==> src/rtl/cpu_pkg.sv <==
// Shared definitions for the instruction fetch front end.
package cpu_pkg;

    localparam int          INST_W        = 32;
    localparam logic [31:0] RESET_PC_DFLT = 32'h0000_0000;

    typedef enum logic [1:0] {
        FETCH = 2'd0,
        DRAIN = 2'd1,
        HALT  = 2'd2
    } fetch_state_t;

endpackage

==> src/rtl/fetch_buffer.sv <==
// Small synchronous FIFO with flush. It holds request PCs awaiting their
// response, and {pc, inst} pairs awaiting decode.
module fetch_buffer #(
    parameter  int W     = 64,
    parameter  int DEPTH = 2,
    localparam int CW    = $clog2(DEPTH + 1)
) (
    input  logic          clk,
    input  logic          rst,
    input  logic          push,
    input  logic [W-1:0]  push_data,
    input  logic          pop,
    input  logic          flush,
    output logic [W-1:0]  head,
    output logic [CW-1:0] count
);
    localparam int            PW   = (DEPTH > 1) ? $clog2(DEPTH) : 1;
    localparam logic [PW-1:0] LAST = PW'(DEPTH - 1);
    localparam logic [CW-1:0] FULL = CW'(DEPTH);

    logic [W-1:0]  mem_q [DEPTH];
    logic [PW-1:0] rd_q, rd_d;
    logic [PW-1:0] wr_q, wr_d;
    logic [CW-1:0] cnt_q, cnt_d;
    logic          do_push;
    logic          do_pop;

    function automatic logic [PW-1:0] ptr_inc(input logic [PW-1:0] p);
        return (p == LAST) ? '0 : p + PW'(1);
    endfunction

    // Pointer/occupancy next state; a push on a full FIFO is accepted only alongside a pop, flush wins.
    always_comb begin
        do_pop  = pop && (cnt_q != '0);
        do_push = push && ((cnt_q != FULL) || do_pop);
        rd_d    = do_pop  ? ptr_inc(rd_q) : rd_q;
        wr_d    = do_push ? ptr_inc(wr_q) : wr_q;
        cnt_d   = cnt_q + CW'(do_push) - CW'(do_pop);
        if (flush) begin
            rd_d  = '0;
            wr_d  = '0;
            cnt_d = '0;
        end
    end

    // Control state, cleared asynchronously.
    always_ff @(posedge clk or posedge rst) begin
        if (rst) begin
            rd_q  <= '0;
            wr_q  <= '0;
            cnt_q <= '0;
        end else begin
            rd_q  <= rd_d;
            wr_q  <= wr_d;
            cnt_q <= cnt_d;
        end
    end

    // Storage carries no reset; validity comes from the count.
    always_ff @(posedge clk) begin
        if (do_push && !flush) begin
            mem_q[wr_q] <= push_data;
        end
    end

    assign head  = mem_q[rd_q];
    assign count = cnt_q;

endmodule

==> src/rtl/fetch_unit.sv <==
// Instruction fetch front end: owns the PC, issues in-order memory requests,
// buffers returned words for decode and squashes wrong-path fetches on redirect.
module fetch_unit
    import cpu_pkg::*;
#(
    parameter logic [31:0] RESET_PC = RESET_PC_DFLT,
    parameter int          DEPTH    = 2
) (
    input  logic              clk,
    input  logic              rst,
    output logic              imem_req_valid,
    input  logic              imem_req_ready,
    output logic [31:0]       imem_req_addr,
    input  logic              imem_resp_valid,
    input  logic [INST_W-1:0] imem_resp_data,
    input  logic              redirect_valid,
    input  logic [31:0]       redirect_pc,
    output logic              inst_valid,
    input  logic              inst_ready,
    output logic [INST_W-1:0] inst_data,
    output logic [31:0]       inst_pc,
    output logic              fetch_fault
);
    localparam int          CW  = $clog2(DEPTH + 1);
    localparam logic [CW:0] CAP = DEPTH[CW:0];

    fetch_state_t      state_q, state_d;
    logic [31:0]       pc_q, pc_d;
    logic [CW-1:0]     drop_q, drop_d;
    logic              fault_q, fault_d;

    logic [CW-1:0]     out_cnt;     // outstanding requests = entries in the request-PC FIFO
    logic [CW-1:0]     out_d;
    logic [CW-1:0]     buf_cnt;
    logic [31:0]       pcq_head;
    logic [2*INST_W-1:0] buf_head;
    logic [CW:0]       used;
    logic              req_hs;
    logic              resp;
    logic              buf_push;
    logic              buf_pop;
    logic              buf_flush;

    // Request PCs in issue order; responses return in the same order.
    fetch_buffer #(.W(32), .DEPTH(DEPTH)) u_pcq (
        .clk       (clk),
        .rst       (rst),
        .push      (req_hs),
        .push_data (pc_q),
        .pop       (resp),
        .flush     (1'b0),
        .head      (pcq_head),
        .count     (out_cnt)
    );

    // Instruction buffer feeding decode.
    fetch_buffer #(.W(2 * INST_W), .DEPTH(DEPTH)) u_ibuf (
        .clk       (clk),
        .rst       (rst),
        .push      (buf_push),
        .push_data ({pcq_head, imem_resp_data}),
        .pop       (buf_pop),
        .flush     (buf_flush),
        .head      (buf_head),
        .count     (buf_cnt)
    );

    // Credit check, handshakes, drop accounting and next state; a redirect overrides everything else.
    always_comb begin
        state_d   = state_q;
        pc_d      = pc_q;
        drop_d    = drop_q;
        fault_d   = fault_q;
        buf_flush = 1'b0;

        inst_valid = (buf_cnt != '0) && !redirect_valid && (state_q != HALT);
        buf_pop    = inst_valid && inst_ready;
        // An entry leaving this cycle frees its credit immediately so a 1-cycle memory streams.
        used           = {1'b0, out_cnt} + {1'b0, buf_cnt} - (CW + 1)'(buf_pop);
        imem_req_valid = !rst && (state_q == FETCH) && (used < CAP);
        req_hs         = imem_req_valid && imem_req_ready;
        resp           = imem_resp_valid && (out_cnt != '0);
        out_d          = out_cnt + CW'(req_hs) - CW'(resp);
        buf_push       = resp && (drop_q == '0) && (state_q == FETCH);

        if (resp && (drop_q != '0)) begin
            drop_d = drop_q - CW'(1);
        end
        if (req_hs) begin
            pc_d = pc_q + 32'd4;
        end
        if ((state_q == DRAIN) && (drop_d == '0)) begin
            state_d = FETCH;
        end

        if (redirect_valid && (state_q != HALT)) begin
            buf_flush = 1'b1;
            if (redirect_pc[1:0] != 2'b00) begin
                fault_d = 1'b1;
                state_d = HALT;
            end else begin
                pc_d    = redirect_pc;
                drop_d  = out_d;
                state_d = (out_d != '0) ? DRAIN : FETCH;
            end
        end
    end

    // Architectural PC, state, drop count and sticky fault.
    always_ff @(posedge clk or posedge rst) begin
        if (rst) begin
            state_q <= FETCH;
            pc_q    <= RESET_PC;
            drop_q  <= '0;
            fault_q <= 1'b0;
        end else begin
            state_q <= state_d;
            pc_q    <= pc_d;
            drop_q  <= drop_d;
            fault_q <= fault_d;
        end
    end

    assign imem_req_addr = pc_q;
    assign inst_data     = inst_valid ? buf_head[INST_W-1:0] : '0;
    assign inst_pc       = inst_valid ? buf_head[2*INST_W-1:INST_W] : '0;
    assign fetch_fault   = fault_q;

endmodule

==> config.mk <==
export PLATFORM = ihp-sg13g2
export DESIGN_NAME = fetch_unit
export DESIGN_NICKNAME = d
export VERILOG_FILES = /design/src/rtl/cpu_pkg.sv /design/src/rtl/fetch_buffer.sv /design/src/rtl/fetch_unit.sv
export SDC_FILE = /design/constraint.sdc
export NUM_CORES = 1
export LEC_CHECK = 0
export BUFFER_PORTS_ARGS = -buffer_cell sg13g2_buf_2
export CORE_MARGIN = 25
export CORE_UTILIZATION = 58
export CTS_CLUSTER_DIAMETER = 40
export DETAILED_ROUTE_END_ITERATION = 6
export PLACE_DENSITY = 0.89
export SLEW_MARGIN = 40
export SYNTH_ARGS = -nofsm -noshare
export SYNTH_HDL_FRONTEND = slang
export SYNTH_HIERARCHICAL = 1
export SYNTH_SLANG_ARGS = --single-unit
==> constraint.sdc <==
create_clock -name clk -period 2.6 [get_ports clk]
set_clock_uncertainty 0.15 [all_clocks]
set_input_delay 0.13 -clock clk [delete_from_list [all_inputs] [get_ports clk]]
set_output_delay 0.13 -clock clk [all_outputs]
set_load 0.03 [all_outputs]
==> ihp-sg13g2_excerpts/config.mk <==
# From ihp-sg13g2/config.mk (excerpt)
# A value set with ?= is a default, which the design's own settings replace.
export DONT_USE_CELLS += \
sg13g2_lgcp_1 \
sg13g2_sighold \
sg13g2_slgcp_1 \
sg13g2_dfrbp_2
export MIN_ROUTING_LAYER    ?= Metal2
export MAX_ROUTING_LAYER    ?= Metal5
==> ihp-sg13g2_excerpts/tech.lef <==
# From ihp-sg13g2/lef/sg13g2_tech.lef (excerpt)
LAYER Metal2
  TYPE ROUTING ;
  DIRECTION VERTICAL ;
  PITCH 0.48 ;
  WIDTH 0.20 ;
END Metal2
LAYER Metal3
  TYPE ROUTING ;
  DIRECTION HORIZONTAL ;
  PITCH 0.42 ;
  WIDTH 0.20 ;
END Metal3
LAYER Metal4
  TYPE ROUTING ;
  DIRECTION VERTICAL ;
  PITCH 0.48 ;
  WIDTH 0.20 ;
END Metal4
LAYER Metal5
  TYPE ROUTING ;
  DIRECTION HORIZONTAL ;
  PITCH 0.42 ;
  WIDTH 0.20 ;
END Metal5
# From ihp-sg13g2/lef/sg13g2_stdcell.lef (excerpt)
SITE CoreSite
  CLASS CORE ;
  SIZE 0.48 BY 3.78 ;
END CoreSite
==> ihp-sg13g2_excerpts/setRC.tcl <==
# From ihp-sg13g2/setRC.tcl (excerpt)
# Resistance in kohm and capacitance in pF, per um of wire. Final timing uses extracted values instead.
set_layer_rc -layer Metal2 -resistance 2.53519E-03 -capacitance 1.69121E-04
set_layer_rc -layer Metal3 -resistance 1.54329E-03 -capacitance 1.82832E-04
set_layer_rc -layer Metal4 -resistance 6.31424E-04 -capacitance 1.66454E-04
set_layer_rc -layer Metal5 -resistance 6.84051E-04 -capacitance 8.57431E-05
set_wire_rc -signal -resistance 2.07259E-03 -capacitance 1.73072E-04
set_wire_rc -clock -resistance 2.48603E-03 -capacitance 1.44812E-04
==> ihp-sg13g2_excerpts/cells.lib <==
/* An excerpt, not the whole library; the values are those that the flow read. Cells: for some kinds
   of gate, the type with the most total area after synthesis of the first run. Some cells of the
   worst setup path after layout of the first run are included. Delay tables are given for some arcs
   of that path. The other tables are samples, cut to their first index points. Other cells,
   attributes and tables are omitted. */
/* ihp-sg13g2/lib/sg13g2_stdcell_typ_1p20V_25C.lib */
library (sg13g2_stdcell_typ_1p20V_25C) {
  delay_model : table_lookup;
  capacitive_load_unit (1,pf);
  leakage_power_unit : "1pW";
  time_unit : "1ns";
  voltage_unit : "1V";
  nom_temperature : 25;
  nom_voltage : 1.2;
  operating_conditions (sg13g2_stdcell_typ_1p20V_25C) {
    process : 1;
    temperature : 25;
    voltage : 1.2;
  }
  lu_table_template (TIMING_DELAY_7x7ds1) {
    variable_1 : input_net_transition;
    variable_2 : total_output_net_capacitance;
  }
  power_lut_template (passive_POWER_7x1ds1) {
    variable_1 : input_transition_time;
  }
  cell (sg13g2_and2_1) {
    area : 9.072;
    cell_leakage_power : 137.61;
    pin (X) {
      direction : "output";
      function : "(A*B)";
    }
    pin (A) {
      direction : "input";
      capacitance : 0.00254256;
    }
    pin (B) {
      direction : "input";
      capacitance : 0.00253612;
    }
  }
  cell (sg13g2_dfrbpq_1) {
    area : 48.9888;
    cell_leakage_power : 510.516;
    pin (Q) {
      direction : "output";
      function : "IQ";
      timing () {
        related_pin : "CLK";
        timing_sense : non_unate;
        timing_type : rising_edge;
        cell_rise (TIMING_DELAY_7x7ds1) {
          index_1 ("0.0186, 0.0966, 0.174, 0.3294, 0.6408, 1.263, 2.5074");
          index_2 ("0.001, 0.0234, 0.039, 0.0648, 0.108, 0.18, 0.3");
          values ( \
            "0.156312, 0.221556, 0.264872, 0.336742, 0.456284, 0.655461, 0.98727", \
            "0.193883, 0.259702, 0.303134, 0.374646, 0.494267, 0.693571, 1.02603", \
            "0.219552, 0.28525, 0.328671, 0.400172, 0.519756, 0.718981, 1.05283", \
            "0.258003, 0.323679, 0.367198, 0.438686, 0.558207, 0.75734, 1.0894", \
            "0.313349, 0.378983, 0.422406, 0.494019, 0.613563, 0.812697, 1.14462", \
            "0.389671, 0.455303, 0.498808, 0.570266, 0.689911, 0.889149, 1.22102", \
            "0.492522, 0.55849, 0.601935, 0.673454, 0.793027, 0.992345, 1.32417" \
          );
        }
      }
    }
    pin (CLK) {
      direction : "input";
      capacitance : 0.00276968;
      internal_power () {
        rise_power (passive_POWER_7x1ds1) {
          index_1 ("0.0186, 0.0966, 0.174");
          values ( \
            "0.0110468, 0.0106605, 0.0106869" \
          );
        }
      }
    }
    pin (D) {
      direction : "input";
      capacitance : 0.00141962;
    }
    pin (RESET_B) {
      direction : "input";
      capacitance : 0.00508666;
    }
    ff (IQ,IQN) {
      clear : "RESET_B'";
      clocked_on : "CLK";
      next_state : "D";
    }
  }
  cell (sg13g2_mux2_1) {
    area : 18.144;
    cell_leakage_power : 246.339;
    pin (X) {
      direction : "output";
      function : "(!S*A0)+(S*A1)";
    }
    pin (A0) {
      direction : "input";
      capacitance : 0.00278055;
    }
    pin (A1) {
      direction : "input";
      capacitance : 0.00288461;
    }
    pin (S) {
      direction : "input";
      capacitance : 0.00505031;
    }
  }
  cell (sg13g2_nand2b_1) {
    area : 9.072;
    pin (Y) {
      direction : "output";
      function : "!(!A_N*B)";
      timing () {
        related_pin : "A_N";
        timing_sense : positive_unate;
        timing_type : combinational;
        cell_rise (TIMING_DELAY_7x7ds1) {
          index_1 ("0.0186, 0.0966, 0.174, 0.3294, 0.6408, 1.263, 2.5074");
          index_2 ("0.001, 0.0234, 0.039, 0.0648, 0.108, 0.18, 0.3");
          values ( \
            "0.0520899, 0.117563, 0.161084, 0.23316, 0.35317, 0.5536, 0.887144", \
            "0.0854411, 0.151485, 0.195193, 0.267197, 0.387421, 0.587662, 0.921631", \
            "0.106475, 0.173123, 0.216762, 0.288729, 0.409, 0.609352, 0.943071", \
            "0.136113, 0.205001, 0.248552, 0.320037, 0.440378, 0.640785, 0.97438", \
            "0.176159, 0.251246, 0.294552, 0.365985, 0.48575, 0.68581, 1.01954", \
            "0.230913, 0.318409, 0.361631, 0.432675, 0.552261, 0.75204, 1.08467", \
            "0.301708, 0.409804, 0.456663, 0.529058, 0.649462, 0.848381, 1.18183" \
          );
        }
      }
    }
    pin (A_N) {
      direction : "input";
      capacitance : 0.00224218;
    }
    pin (B) {
      direction : "input";
      capacitance : 0.00302537;
    }
  }
}
== Word level (Yosys, flattened, before mapping) ==
Memories as Yosys holds them, arrays and structs flattened.
Cells that the tools add are included.

* Add/sub/neg operators: 14
* Magnitude comparators: 1
* Equality and inequality tests: 4
* Muxes and demuxes: 26
* Reductions and logical operators: 34

{| class="wikitable"
|+ Operator list
! operator !! number
|-
| $mux 32 || 5
|-
| $add 32x3->32 const B || 1
|-
| $logic_and 1x1->1 || 17
|-
| $reduce_bool 2->1 || 8
|-
| $mux 1 || 14
|-
| $mux 2 || 7
|-
| $add 2x1->2 || 3
|-
| $logic_not 2->1 || 3
|-
| $ne 2x2->1 const B || 3
|-
| $sub 2x1->2 || 3
|-
| $add 1x1->1 const B || 4
|-
| $add 2x2->3 || 1
|-
| $logic_not 1->1 || 3
|-
| $lt 3x2->1 const B || 1
|-
| $sub 3x1->3 || 1
|-
| $eq 2x1->1 const B || 1
|-
| $logic_or 1x1->1 || 2
|-
| $reduce_and 2->1 || 1
|-
| $sub 2x1->2 const B || 1
|}

* Bits in registers: 45
* Bits in writable memories: 192
* Bits of input ports: 70
* Output and inout port bits: 99
* Logic and storage cells: 91
* Memories: 2

{| class="wikitable"
|+ Memory list
! memory !! depth !! width !! rd ports !! clocked after Yosys merged registers in !! wr ports !! line !! RTL
|-
| u_ibuf.mem_q || 2 || 64 || 1 || 0 || 1 || fetch_buffer.sv:21 || <nowiki>logic [W-1:0] mem_q [DEPTH];</nowiki>
|-
| u_pcq.mem_q || 2 || 32 || 1 || 0 || 1 || fetch_buffer.sv:21 ||
|}

== Depth between registers and ports, before layout ==
Gate-level depths: netlist of the first run.

* Depth after elaboration: 14
* Depth in mapped cells: 11
* Mapped depth without buffers: 8

== Modules after synthesis ==
The synthesis of the first run kept the hierarchy.

{| class="wikitable"
|+ Modules (own cells, without submodules)
! module !! times used !! cells an instance !! area each (um2) !! sequential area each (um2)
|-
| fetch_buffer (u_ibuf) || 1 || 371 || 10694.1 || 6466.5
|-
| fetch_buffer (u_pcq) || 1 || 198 || 5474.0 || 3331.2
|-
| fetch_unit || 1 || 355 || 4759.1 || 1714.6
|}

== Worst setup path after synthesis of the first run ==
Ideal clock, no wire load.

* Path type: flip-flop to flip-flop
* From: register u_pcq.cnt_q[1] (netlist: u_pcq/count[1])
* To: memory u_pcq.mem_q[0][18]
* Library setup time: 0.124 ns
* Arrival time: 1.654 ns
* Required time: 2.326 ns
* Path slack: 0.672 ns
* Stages on the path, launching flop included: 8
* Path buffers: 1
* Clock period less this slack: 1.928 ns
* Cells stage by stage: dfrbpq_1 -> nor4_2 -> nand2_2 -> nor3_1 -> o21ai_1 -> nor3_2 -> buf_8 -> mux2_1

* Longest elaborated chain between the ends: 8
* Elaborated cells on any way between the ends: 13
* Those cells by class: add/sub (2); order compare (1); eq/ne (1); mux (2); reduce/logical (7)

{| class="wikitable"
|+ Ends and longest elaborated chain
! what !! line !! RTL
|-
| start: declaration || fetch_buffer.sv:24 || <nowiki>logic [CW-1:0] cnt_q, cnt_d;</nowiki>
|-
| start signal: assignment || fetch_buffer.sv:55 || <nowiki>cnt_q <= cnt_d;</nowiki>
|-
| $add 2x2->3 || fetch_unit.sv:79 || <nowiki>used = {1'b0, out_cnt} + {1'b0, buf_cnt} - (CW + 1)'(buf_pop);</nowiki>
|-
| $sub 3x1->3 || fetch_unit.sv:79 ||
|-
| $lt 3x2->1 || fetch_unit.sv:80 || <nowiki>imem_req_valid = !rst && (state_q == FETCH) && (used < CAP);</nowiki>
|-
| $logic_and 1x1->1 || fetch_unit.sv:80 ||
|-
| $logic_and 1x1->1 || fetch_unit.sv:81 || <nowiki>req_hs = imem_req_valid && imem_req_ready;</nowiki>
|-
| via req_hs || fetch_unit.sv:38 || <nowiki>logic req_hs;</nowiki>
|-
| $logic_and 1x1->1 || fetch_buffer.sv:35 || <nowiki>do_push = push && ((cnt_q != FULL) || do_pop);</nowiki>
|-
| $mux 1 || fetch_buffer.sv:61 || <nowiki>if (do_push && !flush) begin</nowiki>
|-
| $mux 1 (implied by the code) || fetch_buffer.sv:62 || <nowiki>mem_q[wr_q] <= push_data;</nowiki>
|-
| end: declaration || fetch_buffer.sv:21 ||
|}

The timed path passes the listed nets, and every way through them passes these cells.

== Worst setup path after layout of the first run ==
* From: register state_q[0]
* To: output port inst_data[1]

* Longest elaborated chain between the ends: 3

{| class="wikitable"
|+ Ends and longest elaborated chain
! what !! line !! RTL
|-
| start: declaration || fetch_unit.sv:27 || <nowiki>fetch_state_t state_q, state_d;</nowiki>
|-
| start signal: assignment || fetch_unit.sv:117 || <nowiki>state_q <= state_d;</nowiki>
|-
| $ne 2x2->1 || fetch_unit.sv:76 || <nowiki>inst_valid = (buf_cnt != '0) && !redirect_valid && (state_q != HALT);</nowiki>
|-
| $logic_and 1x1->1 || fetch_unit.sv:76 ||
|-
| $mux 32 || fetch_unit.sv:125 || <nowiki>assign inst_data = inst_valid ? buf_head[INST_W-1:0] : '0;</nowiki>
|-
| end: declaration || fetch_unit.sv:20 || <nowiki>output logic [INST_W-1:0] inst_data,</nowiki>
|}

No other way between the ends.

== Use of the excerpt's cells after synthesis of the first run ==
{| class="wikitable"
|+ Instances and area
! library cell !! number !! total area (um2)
|-
| dfrbpq_1 || 235 || 11512.4
|-
| mux2_1 || 287 || 5207.3
|-
| and2_1 || 82 || 743.9
|-
| nand2b_1 || 8 || 72.6
|-
| other types (30) || 312 || 3391.0
|-
| total || 924 || 20927.2
|}

== Cell delays on the worst setup path of the routed design of the first run ==
Extracted parasitics: loads include the wires, and delays are computed at the effective capacitance, not at the whole load.

* Path type: flip-flop to output port
* Launch clock arrival: 0.2948 ns

{| class="wikitable"
|+ Arcs
! library cell !! pins !! edge in and out !! wire delay to the input (ns) !! input transition (ns) !! load capacitance (pF) !! cell delay (ns)
|-
| dfrbpq_1 || CLK to Q || rise to rise || 0.0000 || 0.0237 || 0.0203 || 0.2148
|-
| nand2b_1 || A_N to Y || rise to rise || 0.0003 || 0.0897 || 0.0206 || 0.1401
|-
| o21ai_1 || B1 to Y || rise to fall || 0.0003 || 0.1066 || 0.0043 || 0.0701
|-
| nor2_1 || B to Y || fall to rise || 0.0000 || 0.0514 || 0.0252 || 0.1930
|-
| buf_2 || A to X || rise to rise || 0.0003 || 0.2190 || 0.0436 || 0.1957
|-
| buf_2 || A to X || rise to rise || 0.0007 || 0.1008 || 0.0435 || 0.1605
|-
| buf_1 || A to X || rise to rise || 0.0009 || 0.0980 || 0.0332 || 0.1764
|-
| buf_1 || A to X || rise to rise || 0.0009 || 0.1410 || 0.0324 || 0.1865
|-
| buf_1 || A to X || rise to rise || 0.0003 || 0.1380 || 0.0309 || 0.1814
|-
| and2_1 || B to X || rise to rise || 0.0004 || 0.1320 || 0.0086 || 0.1351
|-
| buf_2 || A to X || rise to rise || 0.0001 || 0.0484 || 0.0416 || 0.1321
|}

* Arrival time: 2.0861 ns
* Required time: 2.3200 ns
* Path slack: 0.2339 ns

==> results of run 1 <==
[report_power, final]
part	switching (mW)	internal, mW
Combinational	0.177	0.148
Clock	1.24	2.82
Sequential	0.0603	4.99
[final timing paths]
check / startpoint / to / slack (ns) / cells past startpoint
max reg2reg: state_q[0]$_DFFE_PP0P_ / u_pcq/mem_q[1][2]$_DFFE_PP_ / 0.43 / 7
min reg2reg: fetch_fault$_DFFE_PP0P_ / fetch_fault$_DFFE_PP0P_ / 0.14 / 1
min: rst / u_pcq/wr_q$_DFFE_PP0P_ / 0.03 / 2
max: state_q[0]$_DFFE_PP0P_ / inst_data[1] / 0.23 / 10
min in group clk: redirect_pc[0] / fetch_fault$_DFFE_PP0P_ / 0.03 / 4
max in group asynchronous: rst / imem_req_addr[8]$_DFF_PP0_ / 1.66 / 4
[sequential cells by signal, indices dropped and copies added (netlist names)]
name / flops
drop_q: 2
fetch_fault: 1
imem_req_addr: 30
state_q: 2
u_ibuf/count: 2
u_ibuf/mem_q: 128
u_ibuf/rd_q: 1
u_ibuf/wr_q: 1
u_pcq/count: 2
u_pcq/mem_q: 64
u_pcq/rd_q: 1
u_pcq/wr_q: 1
[per-stage QoR]
stage / hold WS, ns / worst slack, ns / cell area (µm²)
2_1_floorplan: 0.0756 / 0.672 / 22400
3_3_place_gp: 0.139 / 0.533 / 23600
3_5_place_dp: 0.138 / 0.483 / 23600
4_1_cts: 0.00208 / 0.156 / 27100
5_1_grt: 0.0185 / 0.0387 / 27100
6_report: 0.0262 / 0.234 / 27100
[routing by layer]
metal | GRT usage | wire [µm]
Metal4 | 0.000600 | 1170
Metal2 | 0.236 | 22000
Metal3 | 0.149 | 18500
Metal5 | 0 | 12
[final cells by class]
cell class	count	area, µm²	share of cell area
sequential	235	11500	0.425
multi-input combinational	608	8370	0.309
inverter	17	92.5	0.00342
tie	204	1480	0.0547
timing repair buffer	315	3200	0.118
clock buffer	58	2280	0.0843
clock inverter	16	132	0.00489
[Yosys cell counts, drive strengths merged, types with 3 or more instances]
| cell type | n |
|---|---|
| nand3 | 26 |
| dfrbpq | 235 |
| and2 | 82 |
| nand2b | 9 |
| mux2 | 290 |
| and3 | 4 |
| and4 | 3 |
| nand2 | 42 |
| a21o | 6 |
| xnor2 | 16 |
| nor4 | 18 |
| nor2b | 5 |
| nor2 | 19 |
| buf | 61 |
| nand4 | 11 |
| inv | 17 |
| nor3 | 7 |
| o21ai | 42 |
| a21oi | 11 |
| or4 | 12 |
[cell families (layout without fill, tap and decap cells)]
kind of cell / count (synthesis) / after routing / synth area share
xor gates and xnor gates: 18 / 18 / 0.0125
buffers and inverters: 78 / 406 / 0.0487
other: 3 / 204 / 0.00104
and+or+nand+nor: 239 / 239 / 0.108
AOI/OAI and AO/OA: 61 / 61 / 0.0277
DFF: 235 / 235 / 0.550
muxes: 290 / 290 / 0.252
[timing repair]
action                                  in CTS  in global routing
hold buffers                                64                  0
hold endpoints to repair                    97                  0
gates resized for setup                      0                  2
endpoints found under the setup margin       0                  8
==> impl_results.md, run 1 <==
* Run status: complete, no violations
* RSZ-0062 raised after global routing: no
* 1st-iter DRT viols at 484
* Worst-Margin Slew at 0.406 ns
* Max Slew Vio Count at 0
* Cell Pwr Density at 349 nW/µm²
* Register area share after synthesis at 0.550
* Largest stage delay, worst path at 0.21 ns
* Worst path slowest cell: dfrbpq_1
* I/O Buffers at 166
* Post-route clock period utilization at 0.910
* GR Overflow Total at 0
* Fin Setup TNS at 0 ns
* Global-route wire length before repair at 63.3 mm
* Share of layout cells above drive strength 1 at 0.180
* Gate Count Post-Synth at 924
* GRT Overall Usage at 0.0941
* Leak at 736 nW
* Filler cell count at 1254
* Final Wtd Congestion at 0.562
* Sink Count at 235
* Nets at 1499
* Vias/cell at 5.67
* Most common cell after layout, fill and taps aside: mux2_1
* Post-CTS setup buffers at 0
* Slew HR at 0.838
* Max-fanout violation count at 0
* # rows at 49
* Tap cells at 0
* Worst EP arrival at 2.09 ns
* Crit end category: output port
* I/O pins at 169
* Highest Clock Rate at 423 MHz
* Crit path buf inv count at 6
* Max Fanout on Critical Path at 8
* Post-synth top area share at 0.550
* Avg Synthesized Cell Area at 22.6 µm²
* Delay-heaviest family, CP: buffers and inverters
* Initial antenna violation count at 0
* Number of distinct library cells after synthesis at 34
* Endpoints failing hold at 0
* VDD IR max at 4.98 mV
* Cell area after synthesis at 20900 µm²
* DRC at 0
* Area contributors post-synth: dfrbpq_1, mux2_1, and2_1
* Die Y at 240 µm
* Tot Pwr at 9.44 mW
* Post-Place Cells at 1315
* CTS buffer count at 48
* Hold crit path type: in -> async
* Antenna cells at 0
* CTS tree: done
* Starting density of the core at 0.597
* Max Root-Sink Buffers at 3
* Max_cap viols at 0
* Biggest area consumer among synthesized cells: dfrbpq_1
* Final setup viols at 0
* Layout Utilization at 0.773
* Worst-skew pair later-pin latency at 0.30 ns
* Reg clk slew, reported paths at 0.02 ns
* Synthesized flop and latch total at 235
* Cell chain of the critical path: nand2b_1 -> o21ai_1 -> nor2_1 -> buf_2 -> buf_2 -> buf_1 -> buf_1 -> buf_1 -> and2_1 -> buf_2
* WP data required at 2.32 ns
* Number of global-route vias before repair at 8658
* Setup CP Type: reg -> out
* Final HPWL DP at 29.9 mm
* ANT nets after route at 0
* Largest net degree at the start of global routing at 9
* Pre-antenna DRT Iters at 5
* Die Span X at 240 µm
* Total number of vias at 8232
* Core area at 35000 µm²
* Total wire length at 41.7 mm
* Top_reg_cell synth: dfrbpq_1
* H-tree Lvls at 3
* Fin crit period at 2.37 ns
* Ys Warns at 5
* Most frequent cells in the layout: mux2_1, dfrbpq_1, tiehi, buf_2, and2_1
* Fin cells at 1453
* Setup crit start kind: flip-flop
* Synth-to-Final Area Change at 29.4%
* DR WL/cell at 28.7 µm
* Root Buffer Master: buf_8
* Die area at 57600 µm²
Power figures use the tool's default switching activity.
==> inputs of run 2 (changes only) <==
--- a/config.mk
+++ b/config.mk
@@ -10,7 +10,7 @@
 export CORE_UTILIZATION = 58
 export CTS_CLUSTER_DIAMETER = 40
 export DETAILED_ROUTE_END_ITERATION = 6
-export PLACE_DENSITY = 0.89
+export PLACE_DENSITY = 0.87
 export SLEW_MARGIN = 40
 export SYNTH_ARGS = -nofsm -noshare
 export SYNTH_HDL_FRONTEND = slang
==> run 2 against run 1 <==
  * Sequential cell count did not move
  * Maximum frequency is 1.3% higher
  * Largest cell class unchanged
  * Global-route usage about the same
  * Total power hardly changed
  * Count of clock-buffer cells in the layout fell by 1
  * First-iteration DRC count is 2.1% lower
  * Non-clock buffer count rose by 6
==> impl_results.md, run 2 (synthesis results as in run 1) <==
* Sink Count at 235
* Worst-Margin Slew at 0.440 ns
* Slew HR at 0.825
* Internal Power at 7.94 mW
* Final Wtd Congestion at 0.567
* Max Fanout on Critical Path at 8
* Worst-skew pair later-pin latency at 0.30 ns
* I/O pins at 169
* Initial antenna violation count at 0
* Die Span X at 240 µm
* Sw Pwr at 1.49 mW
* Die area at 57600 µm²
* Root Buffer Master: buf_8
* R2r setup slk at 0.35 ns
* RSZ-0062 raised after global routing: no
* GRT Overall Usage at 0.0938
* Worst Hold End: u_ibuf/rd_q$_DFFE_PP0P_
* Seq pwr share at 0.535
* Comb power frac at 0.034
* Filler cell count at 1281
* Tot Pwr at 9.44 mW
* Hold Path Origin: inst_ready
* Largest net degree at the start of global routing at 9
* CTS buffer count at 49
* Highest Clock Rate at 428 MHz
* GR Overflow Total at 0
* Multi-input gate area at 8370 µm²
* Share of layout cells above drive strength 1 at 0.183
* Reg clk slew, reported paths at 0.02 ns
* H-tree Lvls at 3
* Final HPWL DP at 30.4 mm
* Total wire length at 41.6 mm
* Post-Place Cells at 1320
* Total number of vias at 8163
* Crit end category: flip-flop
* Cell Pwr Density at 347 nW/µm²
* Max_cap viols at 0
* Metal4 WL at 750 µm
* Post-CTS setup buffers at 0
* Top reg by flops: u_ibuf/mem_q
* I/O Buffers at 166
* Fin cells at 1462
* Tap cells at 0
* Clock power share at 0.430
* Endpoints failing hold at 0
* Synth-to-Final Area Change at 29.8%
* Global-route wire length before repair at 63.4 mm
* Hold Buf Count CTS at 65
* Worst slack, placed at 0.475 ns
* Vias/cell at 5.58
* 1st-iter DRT viols at 474
* RR Startpoint: u_pcq/count[0]$_DFF_PP0_
* Number of global-route vias before repair at 8802
* Antenna cells at 0
* Post-route clock period utilization at 0.898
* DR WL/cell at 28.5 µm
* Most common cell after layout, fill and taps aside: mux2_1
* VDD IR max at 5.41 mV
* Leak at 726 nW
* Starting density of the core at 0.597
* Most frequent cells in the layout: mux2_1, dfrbpq_1, tiehi, buf_2, and2_1
* Layout Utilization at 0.776
* Fin Setup TNS at 0 ns
* Core area at 35000 µm²
* Hold depth at 5
* Reg2reg path depth at 8
* DRC at 0
* Final setup viols at 0
* Setup CP Type: in -> reg
* Max Slew Vio Count at 0
* FF-to-FF End: u_ibuf/mem_q[1][56]$_DFFE_PP_
* Nets at 1506
* Worst EP arrival at 2.36 ns
* Metal3 wire len at 19.0 mm
* CTS tree: done
* Max-fanout violation count at 0
* Fin crit period at 2.34 ns
* Fin worst setup slack at 0.264 ns
* Hold crit path type: in -> reg
* Pre-antenna DRT Iters at 4
* Net switching fraction of the power at 0.158
* Metal2 wire length at 21.9 mm
* Run status: complete, no violations
* Setup crit start kind: input pin
* # rows at 49
* Die Y at 240 µm
* Max Root-Sink Buffers at 3
* Seq. cell area at 11500 µm²
* Post_cts resized at 0
* ANT nets after route at 0
* WP data required at 2.62 ns
* Max reg flops at 128
run 2: layer usage:
layer	global-route usage	share of wire	vias up
Metal1	-	-	4298
Metal2	0.231	0.53	3725
Metal3	0.152	0.46	138
Metal4	0.000825	0.018	2
Metal5	0	0.000096	-
run 2: worst max-delay path by stage:
stage	cells past startpoint	slack [ns]	endpoint	from
finish	10	0.26	u_ibuf/mem_q[1][56]$_DFFE_PP_	imem_resp_valid
global placement	8	0.59	u_pcq/mem_q[1][9]$_DFFE_PP_	state_q[0]$_DFFE_PP0P_
detailed placement	8	0.48	u_ibuf/mem_q[1][56]$_DFFE_PP_	u_pcq/count[0]$_DFF_PP0_
CTS	10	0.28	inst_data[6]	u_ibuf/count[0]$_DFF_PP0_
global route	10	0.07	u_ibuf/mem_q[1][56]$_DFFE_PP_	imem_resp_valid
floorplan	7	0.67	u_pcq/mem_q[0][18]$_DFFE_PP_	u_pcq/count[1]$_DFF_PP0_
run 2: through the flow:
| stage | hold slack, ns | area (µm²) |
|---|---|---|
| after global routing | 0.0684 | 27200 |
| final | 0.0645 | 27200 |
| after floorplan | 0.0756 | 22400 |
| after CTS | 0.0403 | 27200 |
| after global placement | 0.127 | 23700 |
| after detailed placement | 0.132 | 23700 |
run 2: layout make-up:
class | instances | area share
sequential | 235 | 0.424
multi-input combinational | 608 | 0.308
timing repair buffer | 321 | 0.121
clock buffer | 57 | 0.0831
tie | 204 | 0.0545
clock inverter | 20 | 0.00614
inverter | 17 | 0.00341
run 2: critical path, cell delays in order:
cell           delay (ns)
dlygate4sd3_1        0.39
buf_2                0.11
o21ai_1              0.12
or2_1                0.16
nor4_1               0.36
o21ai_1              0.24
nor3_2               0.26
buf_2                0.21
buf_2                0.18
mux2_1               0.19
run 2: power by group through the flow:
stage                     Sequential, mW  Clock (mW)  Combinational [mW]
after floorplan                     5.12           0              0.0979
after global placement              5.09           0               0.247
after detailed placement            5.09           0               0.252
after CTS                           5.05        4.07               0.315
after global routing                5.06        4.23               0.353
final                               5.05        4.06               0.324
==> inputs of run 3 (changes only) <==
--- a/config.mk
+++ b/config.mk
@@ -7,10 +7,12 @@
 export LEC_CHECK = 0
 export BUFFER_PORTS_ARGS = -buffer_cell sg13g2_buf_2
 export CORE_MARGIN = 25
-export CORE_UTILIZATION = 58
+export CORE_UTILIZATION = 59
+export CTS_BUF_LIST = sg13g2_buf_4
 export CTS_CLUSTER_DIAMETER = 40
 export DETAILED_ROUTE_END_ITERATION = 6
-export PLACE_DENSITY = 0.87
+export MAX_ROUTING_LAYER = Metal4
+export PLACE_DENSITY = 0.88
 export SLEW_MARGIN = 40
 export SYNTH_ARGS = -nofsm -noshare
 export SYNTH_HDL_FRONTEND = slang
==> run 3 against run 2 <==
  * Via count decreased by 0.25%
  * Combinational power increased by 3%
  * Clock power decreased by 59%
  * Sequential share of layout area increased by 2.4 points
  * Register-to-register slack improved by 0.03 ns
  * Critical endpoint is now inst_pc[1]
  * Global-route usage increased by 3.6 points
  * First-iteration DRC count increased by 13%
  * Critical path depth unchanged
  * Design area decreased by 5.3%
  * Final cell count unchanged
  * Count of clock-buffer cells in the layout decreased by 8
==> impl_results.md, run 3 (synthesis results as in run 1) <==
* Run status: complete, no violations
* GR Overflow Total at 0
* Cell Pwr Density at 272 nW/µm²
* 1st-iter DRT viols at 536
* Layout Utilization at 0.740
* Worst-Margin Slew at 0.446 ns
* CTS buffer count at 46
* Tap cells at 0
* Die Y at 238 µm
* I/O pins at 169
* GRT Overall Usage at 0.130
* Antenna cells at 0
* Number of global-route vias before repair at 8948
* Most common cell after layout, fill and taps aside: mux2_1
* Die Span X at 238 µm
* Design area at 25700 µm²
* Final setup viols at 0
* Top reg by flops: u_ibuf/mem_q
* Setup CP Type: reg -> out
* CTS tree: done
* DR WL/cell at 27.9 µm
* VDD IR max at 3.50 mV
* Max Root-Sink Buffers at 3
* Max Fanout on Critical Path at 8
* RR Startpoint: u_pcq/count[1]$_DFF_PP0_
* Setup crit start kind: flip-flop
* Fin crit period at 2.39 ns
* Hold depth at 5
* Share of layout cells above drive strength 1 at 0.175
* Die area at 56800 µm²
* DRC at 0
* Sink Count at 235
* FF-to-FF End: u_ibuf/mem_q[1][1]$_DFFE_PP_
* Crit end category: output port
* Root Buffer Master: buf_4
* Leak at 746 nW
* Final Wtd Congestion at 0.693
* Slew HR at 0.822
* I/O Buffers at 166
* Dpl cell area at 23600 µm²
* WP data required at 2.32 ns
* Most frequent cells in the layout: mux2_1, dfrbpq_1, tiehi, buf_2, and2_1
* Max Slew Vio Count at 0
* Endpoints failing hold at 0
* Final HPWL DP at 30.2 mm
* Starting density of the core at 0.602
* Hold Path Origin: redirect_pc[1]
* Vias/cell at 5.57
* Worst-skew pair later-pin latency at 0.39 ns
* Nets at 1509
* H-tree Lvls at 3
* Worst Hold End: drop_q[1]$_DFF_PP0_
* Metal2 wire length at 21.7 mm
* Worst EP arrival at 2.11 ns
* ANT nets after route at 0
* Total number of vias at 8143
* Core area at 34800 µm²
* Synth-to-Final Area Change at 23.0%
* Max-fanout violation count at 0
* Metal4 WL at 924 µm
* Max reg flops at 128
* Metal3 wire len at 18.2 mm
* Largest net degree at the start of global routing at 9
* # rows at 49
* Max_cap viols at 0
* Post-route clock period utilization at 0.919
* Total wire length at 40.8 mm
* R2r setup slk at 0.38 ns
* Reg clk slew, reported paths at 0.05 ns
* RSZ-0062 raised after global routing: no
* Hold crit path type: in -> reg
* Filler cell count at 1377
* Reg2reg path depth at 7
* Initial antenna violation count at 0
* Fin Setup TNS at 0 ns
* Global-route wire length before repair at 63.4 mm
* Highest Clock Rate at 418 MHz
* Pre-antenna DRT Iters at 4
-- run 3: changes by cell type in the layout (fill, tap and decap cells not counted) --
cell           delta
buf_2             -2
inv_4             +2
inv_2             -2
buf_16           -42
buf_1             +2
buf_4            +47
inv_1             +2
buf_8            -15
dlygate4sd3_1     +8
-- run 3: timing repair --
| item | CTS | global route |
|---|---|---|
| endpoints found under the hold margin | 110 | 0 |
| gates resized for setup | 0 | 2 |
| setup buffers | 0 | 0 |
| endpoints found under the setup margin | 0 | 8 |
| hold buffers | 73 | 0 |
-- run 3: how the worst max path moves through the flow --
stage / startpoint / endpoint / slack [ns] / cells after the start
2_1_floorplan: u_pcq/count[1]$_DFF_PP0_ / u_pcq/mem_q[0][18]$_DFFE_PP_ / 0.67 / 7
3_3_place_gp: u_pcq/count[1]$_DFF_PP0_ / u_ibuf/mem_q[1][22]$_DFFE_PP_ / 0.52 / 7
3_5_place_dp: u_pcq/count[1]$_DFF_PP0_ / u_ibuf/mem_q[1][15]$_DFFE_PP_ / 0.45 / 7
4_1_cts: state_q[0]$_DFFE_PP0P_ / inst_pc[1] / 0.16 / 10
5_1_grt: state_q[0]$_DFFE_PP0P_ / inst_data[12] / 0.05 / 10
6_report: state_q[0]$_DFFE_PP0P_ / inst_pc[1] / 0.21 / 10
-- run 3: cell type report --
class	count	area, µm²	area share
flip-flops and latches	235	11500	0.447
multi-input cells	608	8370	0.325
repair buffers	327	3380	0.131
tie cells	204	1480	0.0575
clock buffers	49	711	0.0276
clock inverters	22	185	0.00719
inverters	17	92.5	0.00360
-- run 3: metal layers --
metal   GRT usage  share of wire
Metal5          -              0
Metal4    0.00113          0.023
Metal3      0.149           0.45
Metal2      0.233           0.53
-- run 3: stage by stage --
step / setup WS [ns] / hold WS (ns) / total power [mW] / cells
floorplan: 0.672 / 0.0756 / 5.21 / 1125
global placement: 0.521 / 0.130 / 5.33 / 1318
detailed placement: 0.449 / 0.129 / 5.34 / 1318
CTS: 0.158 / 0.0260 / 6.98 / 1462
global route: 0.0462 / 0.0544 / 7.18 / 1462
finish: 0.209 / 0.0382 / 7.00 / 1462
-- run 3: report_power, final --
part | switching, mW | internal, mW
Sequential | 0.0639 | 4.95
Combinational | 0.176 | 0.157
Clock | 0.899 | 0.750
-- run 3: critical path, stage by stage (launching register included) --
cell      delay (ns)
dfrbpq_1        0.23
nand2b_1        0.14
o21ai_1         0.07
nor2_1          0.18
buf_2           0.17
buf_2           0.15
buf_1           0.15
buf_1           0.18
buf_1           0.18
and2_1          0.14
buf_2           0.13
